<file path="config.mk">
export PLATFORM = ihp-sg13g2
export DESIGN_NAME = vfifo_rd_ctrl_flat
export DESIGN_NICKNAME = d
export VERILOG_FILES = /design/src/rtl/vfifo_rd_ctrl_if.sv /design/src/rtl/vfifo_rd_ctrl.sv /design/src/flat_wrapper.sv
export SDC_FILE = /design/constraint.sdc
export NUM_CORES = 1
export LEC_CHECK = 0
export BUFFER_PORTS_ARGS = -buffer_cell sg13g2_buf_2
export CORE_MARGIN = 20
export CORE_UTILIZATION = 55
export DETAILED_ROUTE_END_ITERATION = 16
export PLACE_DENSITY = 0.92
export SETUP_SLACK_MARGIN = 0.1
export SYNTH_ARGS = -nofsm -noshare
export SYNTH_HDL_FRONTEND = slang
export SYNTH_SLANG_ARGS = --single-unit
export TNS_END_PERCENT = 5
</file>
<file path="constraint.sdc">
create_clock -name clk -period 4.01 [get_ports clk]
set_input_delay 0.401 -clock clk [delete_from_list [all_inputs] [get_ports clk]]
set_output_delay 0.401 -clock clk [all_outputs]
set_load 0.05 [all_outputs]
</file>
<file path="src/rtl/vfifo_rd_ctrl_if.sv">
// Read-side bundle of the versatile FIFO: RAM port B address/data plus the
// valid/ready output stream.
interface vfifo_rd_ctrl_if #(
  parameter int DATA_WIDTH = 32,
  parameter int ADDR_WIDTH = 8
) ();
  logic [ADDR_WIDTH-1:0] adr_b;
  logic [DATA_WIDTH-1:0] q_b;
  logic [DATA_WIDTH-1:0] dout;
  logic                  dout_valid;
  logic                  dout_ready;

  modport master (
    output adr_b,
    input  q_b,
    output dout,
    output dout_valid,
    input  dout_ready
  );

  modport slave (
    input  adr_b,
    output q_b,
    input  dout,
    input  dout_valid,
    output dout_ready
  );
endinterface

</file>
<file path="src/rtl/vfifo_rd_ctrl.sv">
// Read-domain controller for the versatile FIFO: issues RAM port B reads, hides
// the one-cycle q_b latency behind a 2-entry skid buffer, returns a Gray rptr.
module vfifo_rd_ctrl #(
  parameter int DATA_WIDTH = 32,
  parameter int ADDR_WIDTH = 8
) (
  input  logic                  clk,
  input  logic                  rst,
  input  logic [ADDR_WIDTH:0]   wptr_gray_i,
  vfifo_rd_ctrl_if.master       bus,
  output logic [ADDR_WIDTH:0]   rptr_gray_o,
  output logic [ADDR_WIDTH:0]   ram_level,
  output logic                  empty
);

  logic [ADDR_WIDTH:0]   wptr_bin;
  logic [ADDR_WIDTH:0]   rptr_q, rptr_d;
  logic [ADDR_WIDTH:0]   rptr_gray_q;
  logic                  inflight_q, inflight_d;
  logic [1:0]            occ_q, occ_d;
  logic                  rd_idx_q, rd_idx_d;
  logic                  wr_idx_q, wr_idx_d;
  logic [DATA_WIDTH-1:0] obuf_q [0:1];

  logic       ram_empty;
  logic       pop;
  logic       issue;
  logic [2:0] fill;

  generate
    for (genvar gi = 0; gi <= ADDR_WIDTH; gi++) begin : g_gray2bin
      assign wptr_bin[gi] = ^wptr_gray_i[ADDR_WIDTH:gi];
    end
  endgenerate

  assign bus.adr_b      = rptr_q[ADDR_WIDTH-1:0];
  assign bus.dout       = obuf_q[rd_idx_q];
  assign bus.dout_valid = (occ_q != 2'd0);
  assign rptr_gray_o    = rptr_gray_q;
  assign ram_level      = wptr_bin - rptr_q;
  assign empty          = ram_empty & ~inflight_q & (occ_q == 2'd0);

  always_comb begin
    ram_empty  = (rptr_q == wptr_bin);
    pop        = bus.dout_valid & bus.dout_ready;
    fill       = {1'b0, occ_q} + {2'b00, inflight_q};
    // A pop frees a slot on the same edge the issued word will need it.
    issue      = ~ram_empty & ((fill < 3'd2) | pop);
    rptr_d     = issue ? rptr_q + {{ADDR_WIDTH{1'b0}}, 1'b1} : rptr_q;
    inflight_d = issue;
    occ_d      = occ_q + {1'b0, inflight_q} - {1'b0, pop};
    wr_idx_d   = inflight_q ? ~wr_idx_q : wr_idx_q;
    rd_idx_d   = pop ? ~rd_idx_q : rd_idx_q;
  end

  always_ff @(posedge clk) begin
    if (rst) begin
      rptr_q      <= '0;
      rptr_gray_q <= '0;
      inflight_q  <= 1'b0;
      occ_q       <= 2'd0;
      rd_idx_q    <= 1'b0;
      wr_idx_q    <= 1'b0;
    end else begin
      rptr_q      <= rptr_d;
      rptr_gray_q <= rptr_q ^ (rptr_q >> 1);
      inflight_q  <= inflight_d;
      occ_q       <= occ_d;
      rd_idx_q    <= rd_idx_d;
      wr_idx_q    <= wr_idx_d;
    end
  end

  // Data storage carries no reset; occupancy alone decides what is valid.
  always_ff @(posedge clk) begin
    if (!rst && inflight_q) begin
      obuf_q[wr_idx_q] <= bus.q_b;
    end
  end

endmodule

</file>
<file path="src/flat_wrapper.sv">
// flat-port wrapper written by rule: the top's interface ports become plain ports
module vfifo_rd_ctrl_flat 
#(
  parameter int DATA_WIDTH = 32,
  parameter int ADDR_WIDTH = 8
)
  (clk, rst, wptr_gray_i, rptr_gray_o, ram_level, empty, bus_adr_b, bus_q_b, bus_dout, bus_dout_valid, bus_dout_ready);
  vfifo_rd_ctrl_if #(.DATA_WIDTH(DATA_WIDTH), .ADDR_WIDTH(ADDR_WIDTH)) bus_i ();
  input  logic clk;
  input  logic rst;
  input  logic [ADDR_WIDTH:0] wptr_gray_i;
  output logic [ADDR_WIDTH:0] rptr_gray_o;
  output logic [ADDR_WIDTH:0] ram_level;
  output logic empty;
  output wire logic [$bits(bus_i.adr_b)-1:0] bus_adr_b;
  input wire logic [$bits(bus_i.q_b)-1:0] bus_q_b;
  output wire logic [$bits(bus_i.dout)-1:0] bus_dout;
  output wire logic [$bits(bus_i.dout_valid)-1:0] bus_dout_valid;
  input wire logic [$bits(bus_i.dout_ready)-1:0] bus_dout_ready;
  assign bus_adr_b = bus_i.adr_b;
  assign bus_i.q_b = bus_q_b;
  assign bus_dout = bus_i.dout;
  assign bus_dout_valid = bus_i.dout_valid;
  assign bus_i.dout_ready = bus_dout_ready;
  vfifo_rd_ctrl #(.DATA_WIDTH(DATA_WIDTH), .ADDR_WIDTH(ADDR_WIDTH)) u_core (.clk(clk), .rst(rst), .wptr_gray_i(wptr_gray_i), .bus(bus_i), .rptr_gray_o(rptr_gray_o), .ram_level(ram_level), .empty(empty));
endmodule
</file>
==> results.cfg, run 1 <==
[outcome]
status = finished, violations left
violations = fanout limit

[drt]
firstDrtPassIters = 4
vias_per_cell = 5.57
dr_total_vias = 3525
wl_um = 15700
drc = 0
ant_nets = 0
wl_per_cell_um = 24.8
detail_route.iter0.violations = 178

[sta]
fin_skew_ns = 0.00608
holdWs_ns = 0.268
final_max_slew_viol_count = 0
setup_violations = 0
rsz0062_at_grt = false
hold_viol_final = 0
fin_crit_ns = 2.67
tns_ns = 0
clock.fmax_ghz = 0.374
period_share_pct = 66.6
drv_fanout = 1
worst_pin_slew_ns = 0.498
max_slew_margin_pct = 80.1

[pwr]
ir_drop_mv = 6.48
p_leak_nw = 358
total_power_mw = 2.72
pwr_density_cell_nw_per_um2 = 260

[placed_design]
place_area_um2 = 10000
place.gp.congestion = 0.526
placed_cells = 608
hpwl_um = 12600
io_buffers = 103

[clock_tree]
cts_num_sinks = 88
cts_made_buffers = 17
clock_path_buffers = 2
htree_levels = 4
cts.clk_slew.worst_paths_ns = 0.04
clock_latency_ns = 0.33
cts_root_buf = buf_4
cts_setup_buffers = 0
cts_resized = 0
tritoncts = built
hold_buffers = 0

[die]
die_height_um = 165
die_w_um = 165
tapCellCount = 0
io_pins = 104
core_um2 = 15100
start_util_pct = 57.0
die_area_um2 = 27200
num_rows = 32

[worst_setup_path]
path_cells = buf_2, xor2_1, xnor2_1, a221oi_1, and3_1, o21ai_1, a221oi_1, xnor2_1, buf_2
critPathCaptureType = output port
crit_path_start = wptr_gray_i[7]
slowest_stage = a221oi_1
cp_max_fo = 7
cp_data_required_time_ns = 3.61
critPathKind = input pin to output port
cp-start-kind = input pin
cpLargestDelayFamily = XOR/XNOR gates
critPathArrivalTime_ns = 2.27
cp_num_buf_inv = 2
cpPeakStageDelay_ns = 0.44
worstReg2RegStart = u_core.rptr_q[3]$_SDFFE_PP0P_

[layout]
fin_nets = 671
seq_area_um2 = 4310
finalNonFillerCells = 633
area_delta_synth_final_pct = 21.9
finalInstanceArea_um2 = 10500
final.fill_count = 682
multi_input_area_um2 = 3890
diodes = 0
drive_gt1_share_pct = 19.6

[synth]
yosysWarningCount = 1
synth_area_leaders = dfrbpq_1 (50%), mux2_1 (24%), xnor2_1 (5.6%), buf_1 (3.5%), nor2_1 (3.4%)
yosys.cell_types.count = 30
yosysSeqAreaShare_pct = 50.1
synth-seq-cells = 88
yosysTopAreaCell = dfrbpq_1
netlist_area_um2 = 8600
synthCells = 432
ys.flop_type = dfrbpq_1
synth_top_area_share_pct = 50.1
syn_area_per_cell_um2 = 19.9

[global_route]
grt_pass1_vias = 3737
grt_overflow_total = 0
grtUsageTotal_pct = 7.92
antenna_found_initial = 0
grt_max_degree = 17
grt_pass1_wl_um = 24600

[min_path]
hold_path.class = input pin to flop
min_from = bus_q_b[3]

[run]
cap_viol_max_count = 0
cell families after synthesis:
family | count (synthesis) | synth area share, %
AO/OA/AOI/OAI | 35 | 4.22
XOR/XNOR | 39 | 6.58
buffers and inverters | 54 | 4.56
flip-flops | 88 | 50.1
multiplexers | 112 | 23.6
other | 1 | 0.0844
AND/OR/NAND/NOR | 103 | 10.8
registers in the layout, indices dropped and copies added (netlist names), named ones only:
name,cells
u_core.inflight_q,1
u_core.obuf_q,64
u_core.occ_q,2
u_core.rd_idx_q,1
u_core.rptr_gray_o,9
u_core.rptr_q,9
u_core.wr_idx_q,1
worst register-to-register path, delay by kind of cell, from the launching register on:
kind / cells / stage delay, ns
simple gates: 2 / 0.23
xor+xnor: 1 / 0.23
compound gates: 2 / 0.39
flops: 1 / 0.25
mux: 1 / 0.14
buf+inv: 2 / 0.48
final cells by class:
type	count	share of cell area, %
clock buffer	17	3.74
multi-input combinational	289	37.1
clock inverter	8	0.416
inverter	10	0.519
timing repair buffer	133	11.0
tie	88	6.09
sequential	88	41.1
metrics by stage:
| stage | util [%] | setup slack (ns) |
|---|---|---|
| after floorplan | - | 1.71 |
| after global placement | 66.5 | 1.52 |
| after detailed placement | 66.5 | 1.39 |
| after CTS | 69.4 | 1.40 |
| after global routing | 69.4 | 1.25 |
| final | 69.4 | 1.34 |
cells in the mapped netlist (all sizes together), types with 6 or more instances:
cell type and count:
nor2 40, mux2 112, nand2b 7, o21ai 11, xor2 6, buf 44
inv 10, nor3 9, dfrbpq 88, nand2 12, a21oi 12, nor2b 7
xnor2 33
layout by cell type, fill, tap and decap left out, types with 3 or more instances in the layout:
cell type  count
a21o_1         3
a21oi_1       12
a221oi_1       5
a22oi_1        4
and2_1         5
and3_1         3
buf_1         30
buf_2        103
buf_8         16
dfrbpq_1      88
inv_1         18
mux2_1       112
nand2_1       12
nand2b_1       7
nand3_1        5
nand3b_1       3
nand4_1        3
nor2_1        40
nor2b_1        7
nor3_1         5
nor3_2         4
o21ai_1       11
or3_1          3
tiehi         88
xnor2_1       33
xor2_1         6
power by group:
| part | internal [mW] | switching, mW | total, mW |
|---|---|---|---|
| clock | 0.306 | 0.217 | 0.524 |
| sequential | 1.45 | 0.0716 | 1.52 |
| combinational | 0.283 | 0.395 | 0.678 |
| total | 2.04 | 0.684 | 2.72 |
layer usage:
metal   GRT usage [%]  up-vias  wire, µm
Metal1              -     1857         -
Metal2           21.3     1579      8890
Metal3           11.4       87      6380
Metal4         0.0675        2       417
Metal5              0        -         3
final timing paths:
check                                                      end  slack [ns]  cells after the start
worst max register to register   u_core.rptr_q[3]$_SDFFE_PP0P_        2.17                      8
worst min register to register  u_core.obuf_q[1][17]$_DFFE_PP_        0.32                      1
worst max-delay path                              ram_level[8]        1.34                      9
worst min-delay path             u_core.obuf_q[1][3]$_DFFE_PP_        0.27                      2
Note: power is estimated with default switching activity, not from simulation.
==> run 2, diff against run 1 <==
--- a/config.mk
+++ b/config.mk
@@ -7,9 +7,9 @@
 export LEC_CHECK = 0
 export BUFFER_PORTS_ARGS = -buffer_cell sg13g2_buf_2
 export CORE_MARGIN = 20
-export CORE_UTILIZATION = 55
+export CORE_UTILIZATION = 50
 export DETAILED_ROUTE_END_ITERATION = 16
-export PLACE_DENSITY = 0.92
+export PLACE_DENSITY = 0.89
 export SETUP_SLACK_MARGIN = 0.1
 export SYNTH_ARGS = -nofsm -noshare
 export SYNTH_HDL_FRONTEND = slang
==> constraint.sdc (replaced) <==
create_clock -name clk -period 2.45 [get_ports clk]
set_input_delay 0.245 -clock clk [delete_from_list [all_inputs] [get_ports clk]]
set_output_delay 0.245 -clock clk [all_outputs]
set_load 0.05 [all_outputs]
==> run 2 against run 1 <==
Against the previous run:
- the run still ends with fanout limit unresolved
- clock skew decreased by 0.0042 ns
- via count decreased by 2.5%
- cell area increased by 0.43%
- register-to-register slack got worse by 1.3 ns
- global-route usage decreased by 0.70 points
- hold slack got worse by 0.15 ns
- routed wire length decreased by 1.3%
- cell count increased by 0.95%
- largest cell class unchanged
- critical endpoint is now ram_level[4]
- combinational power increased by 64%
- largest power group unchanged
- clock power increased by 64%
==> results.cfg, run 2 (same netlist as run 1, synthesis figures left out) <==
[worst_setup_path]
slowest_stage = xor2_1
cp_max_fo = 6
crit_path_start = wptr_gray_i[8]
cpPeakStageDelay_ns = 0.27
r2r_cells = 8
worstReg2RegStart = u_core.rptr_q[6]$_SDFFE_PP0P_
cp-start-kind = input pin
cp_num_buf_inv = 2
worstSetupPathDepth = 9
cp_data_required_time_ns = 2.20
cpLargestDelayFamily = XOR/XNOR gates
critPathKind = input pin to output port
path_cells = buf_2, xor2_1, xor2_1, xnor2_1, a21oi_1, mux2_1, mux2_1, xnor2_1, buf_2
critPathArrivalTime_ns = 1.91
critPathCaptureType = output port

[layout]
final_common_cell = mux2_1
finalNonFillerCells = 639
diodes = 0
layout_common_cells = mux2_1 (112), buf_2 (104), dfrbpq_1 (88), tiehi (88), nor2_1 (40)
postLayoutCoreUtil_pct = 64.6
area_delta_synth_final_pct = 22.4
finalInstanceArea_um2 = 10500
largest_reg_flops = 64
drive_gt1_share_pct = 19.6
fin_nets = 677
top_register = u_core.obuf_q

[global_route]
antenna_found_initial = 0
grt_max_degree = 17
grt_overflow_total = 0
grt_pass1_vias = 3601
grtUsageTotal_pct = 7.22
grt_pass1_wl_um = 23900

[min_path]
hold_path.class = input pin to flop
min_from = bus_q_b[10]
hold_depth = 2

[die]
die_area_um2 = 29300
num_rows = 33
start_util_pct = 52.8
core_um2 = 16300
io_pins = 104
die_w_um = 171
tapCellCount = 0
die_height_um = 171

[drt]
ant_nets = 0
wl_per_cell_um = 24.2
drc = 0
vias_per_cell = 5.38
dr_total_vias = 3437
detail_route.iter0.violations = 163
firstDrtPassIters = 4
wl_um = 15500

[clock_tree]
tritoncts = built
cts.clk_slew.worst_paths_ns = 0.03
htree_levels = 4
hold_buffers = 0
cts_made_buffers = 17
cts_root_buf = buf_4
cts_num_sinks = 88
clock_latency_ns = 0.33
cts_resized = 0
clock_path_buffers = 2

[sta]
setup_violations = 0
worst_pin_slew_ns = 0.496
timing.final.ws_setup_ns = 0.292
tns_ns = 0
hold_viol_final = 0
holdWs_ns = 0.114
fin_crit_ns = 2.16
max_slew_margin_pct = 80.2
fin_skew_ns = 0.00188
final_max_slew_viol_count = 0
rsz0062_at_grt = false
period_share_pct = 88.1
drv_fanout = 1
clock.fmax_ghz = 0.463

[placed_design]
place.gp.congestion = 0.524
place_area_um2 = 10100
hpwl_um = 12300
io_buffers = 103
pre_cts_ws_ns = 0.296
placed_cells = 611

[pwr]
ir_drop_mv = 4.31
total_power_mw = 4.45
pwr_density_cell_nw_per_um2 = 423
p_leak_nw = 431

[outcome]
status = finished, violations left
violations = fanout limit

[run]
cap_viol_max_count = 0
[run 2: cell types whose count changed in the layout (fill, tap and decap cells not counted)]
cell	before	now
buf_1	30	35
buf_2	103	104
[run 2: final cells by class]
class	count	area, µm²
inverters	10	54.4
tie cells	88	639
clock inverters	8	43.5
clock buffers	17	392
flip-flops and latches	88	4310
repair buffers	139	1200
fillers	765	5760
multi-input cells	289	3890
[run 2: worst paths after layout]
check             slack [ns]                              to
setup / recovery        0.29                    ram_level[4]
setup reg to reg        0.84   u_core.rptr_q[2]$_SDFFE_PP0P_
hold reg to reg         0.32   u_core.obuf_q[0][1]$_DFFE_PP_
hold / removal          0.11  u_core.obuf_q[0][10]$_DFFE_PP_
[run 2: per-layer routing]
metal   track usage, %  vias to the layer above  wire length [µm]
Metal4          0.0157                        0               356
Metal2            19.2                     1505              8620
Metal5               0                        -                 0
Metal3            10.7                       75              6510
Metal1               -                     1857                 -
[run 2: what timing repair did]
| item | CTS | global route |
|---|---|---|
| hold endpoints to repair | 0 | 0 |
| setup buffers | 0 | 3 |
| setup endpoints to repair | 0 | 1 |
[run 2: power by group]
group	internal [mW]	total [mW]	switching, mW
Combinational	0.465	1.11	0.641
Sequential	2.37	2.49	0.117
Clock	0.501	0.859	0.357
==> run 3, diff against run 2 <==
--- a/config.mk
+++ b/config.mk
@@ -10,6 +10,7 @@
 export CORE_UTILIZATION = 50
 export DETAILED_ROUTE_END_ITERATION = 16
 export PLACE_DENSITY = 0.89
+export RECOVER_POWER = 25
 export SETUP_SLACK_MARGIN = 0.1
 export SYNTH_ARGS = -nofsm -noshare
 export SYNTH_HDL_FRONTEND = slang
==> run 3 against run 2 <==
Against the previous run:
- the flow still finishes with violations (fanout limit)
- highest routed layer is now Metal5
- sequential power about the same
- register-to-register slack about the same
- critical endpoint unchanged
- cell area down 0.22%
- clock skew about the same
- clock-buffer cell count unchanged
- critical path type unchanged
- total power about the same
- flip-flop and latch count unchanged
- global-route usage unchanged
==> results.cfg, run 3 (same netlist as run 1, synthesis figures left out) <==
[outcome]
status = finished, violations left
violations = fanout limit

[sta]
drv_fanout = 1
tns_ns = 0
period_share_pct = 88.3
max_slew_margin_pct = 80.2
final_max_slew_viol_count = 0
rsz0062_at_grt = false
hold_viol_final = 0
setup_violations = 0
fin_skew_ns = 0.00179
fin_crit_ns = 2.16
timing.final.ws_setup_ns = 0.286
clock.fmax_ghz = 0.462
worst_pin_slew_ns = 0.496

[drt]
vias_per_cell = 5.37
detail_route.iter0.violations = 162
drc = 0
firstDrtPassIters = 4
dr_total_vias = 3434
ant_nets = 0
wl_um = 15400
wl_per_cell_um = 24.2

[pwr]
p_sw_mw = 1.11
pwr_density_cell_nw_per_um2 = 424
p_int_mw = 3.34
power_frac_comb_pct = 24.8
clockPowerShare_pct = 19.3
p_leak_nw = 430
ir_drop_mv = 4.27
swShare_pct = 25.0
seqPwrFrac_pct = 55.9

[min_path]
hold_path.class = input pin to flop

[worst_setup_path]
cp_num_buf_inv = 2
cpLargestDelayFamily = XOR/XNOR gates
cp_data_required_time_ns = 2.20
critPathCaptureType = output port
worstReg2RegEnd = u_core.rptr_q[2]$_SDFFE_PP0P_
worstReg2RegStart = u_core.rptr_q[6]$_SDFFE_PP0P_
crit_path_start = wptr_gray_i[8]
cp-start-kind = input pin
r2r_setup_slack_ns = 0.83
worstSetupPathDepth = 9
r2r_cells = 8
cp_max_fo = 6
path_cells = buf_2, xor2_1, xor2_1, xnor2_1, a21oi_1, mux2_1, mux2_1, xnor2_1, buf_2
critPathKind = input pin to output port
slowest_stage = xor2_1
critPathArrivalTime_ns = 1.92
endpoint = ram_level[4]
cpPeakStageDelay_ns = 0.27

[global_route]
antenna_found_initial = 0
grt_overflow_total = 0
grt_pass1_vias = 3601
grt_pass1_wl_um = 23900
grtUsageTotal_pct = 7.22
grt_max_degree = 17

[layout]
postLayoutCoreUtil_pct = 64.5
layout_common_cells = mux2_1 (112), buf_2 (91), dfrbpq_1 (88), tiehi (88), buf_1 (48)
diodes = 0
drive_gt1_share_pct = 17.5
largest_reg_flops = 64
finalNonFillerCells = 639
top_register = u_core.obuf_q
area_delta_synth_final_pct = 22.1
final_common_cell = mux2_1
fin_nets = 677

[placed_design]
place.gp.congestion = 0.524
hpwl_um = 12300
io_buffers = 103
placed_cells = 611
pre_cts_ws_ns = 0.296

[die]
start_util_pct = 52.8
die_area_um2 = 29300
io_pins = 104
tapCellCount = 0
die_w_um = 171
num_rows = 33
core_um2 = 16300
die_height_um = 171

[clock_tree]
clock_latency_ns = 0.33
tritoncts = built
cts_num_sinks = 88
cts_made_buffers = 17
cts.clk_slew.worst_paths_ns = 0.03
cts_root_buf = buf_4
clock_path_buffers = 2
htree_levels = 4
cts_resized = 0

[run]
cap_viol_max_count = 0
-- run 3: cell types whose count changed in the layout (fill, tap and decap cells not counted) --
cell,change
buf_2,-13
buf_1,+13
-- run 3: timing repair --
| action | CTS | global route |
|---|---|---|
| setup buffers | 0 | 3 |
| hold buffers | 0 | 0 |
| setup endpoints to repair | 0 | 1 |
-- run 3: worst min path at each step --
stage                     cells after the start  slack, ns                             end                            from
after floorplan                               1       0.30  u_core.obuf_q[0][15]$_DFFE_PP_  u_core.obuf_q[0][15]$_DFFE_PP_
after global placement                        1       0.31  u_core.obuf_q[0][24]$_DFFE_PP_  u_core.obuf_q[0][24]$_DFFE_PP_
after detailed placement                      1       0.31   u_core.obuf_q[1][8]$_DFFE_PP_   u_core.obuf_q[1][8]$_DFFE_PP_
after CTS                                     2        0.1  u_core.obuf_q[0][10]$_DFFE_PP_                     bus_q_b[10]
after global routing                          2       0.08  u_core.obuf_q[1][24]$_DFFE_PP_                     bus_q_b[24]
final                                         2       0.11  u_core.obuf_q[0][10]$_DFFE_PP_                     bus_q_b[10]
-- run 3: area by class of cell --
class / instances / area [µm²]
tie cells: 88 / 639
multi-input cells: 289 / 3890
flip-flops and latches: 88 / 4310
clock buffers: 17 / 392
clock inverters: 8 / 43.5
repair buffers: 139 / 1170
fillers: 770 / 5780
inverters: 10 / 54.4
-- run 3: power groups by stage --
stage	registers, mW	logic (mW)	clock network [mW]
4_1_cts	2.49	1.12	0.878
3_5_place_dp	2.51	1.10	0
3_3_place_gp	2.49	1.08	0
5_1_grt	2.51	1.18	0.942
2_1_floorplan	2.47	0.848	0
6_report	2.49	1.11	0.858
-- run 3: worst reg2reg max path, delay by kind of cell, from the launching register on --
| family | cells | stage delay [ns] |
|---|---|---|
| muxes | 1 | 0.15 |
| xor gates and xnor gates | 1 | 0.23 |
| AOI/OAI and AO/OA | 2 | 0.27 |
| DFF | 1 | 0.26 |
| and+or+nand+nor | 3 | 0.36 |
| buffers and inverters | 1 | 0.22 |
-- run 3: metrics by stage --
step	hold WS (ns)	total power, mW	cell area (µm²)
2_1_floorplan	0.299	3.32	9230
4_1_cts	0.0981	4.48	10500
3_5_place_dp	0.309	3.61	10100
5_1_grt	0.0823	4.63	10500
3_3_place_gp	0.308	3.57	10100
6_report	0.114	4.45	10500
-- run 3: layer usage --
metal / wire length [µm] / global-route usage, % / vias to the layer above
Metal4: 364 / 0.0157 / 2
Metal1: - / - / 1859
Metal3: 6460 / 10.7 / 74
Metal2: 8600 / 19.2 / 1499
Metal5: 23 / 0 / -
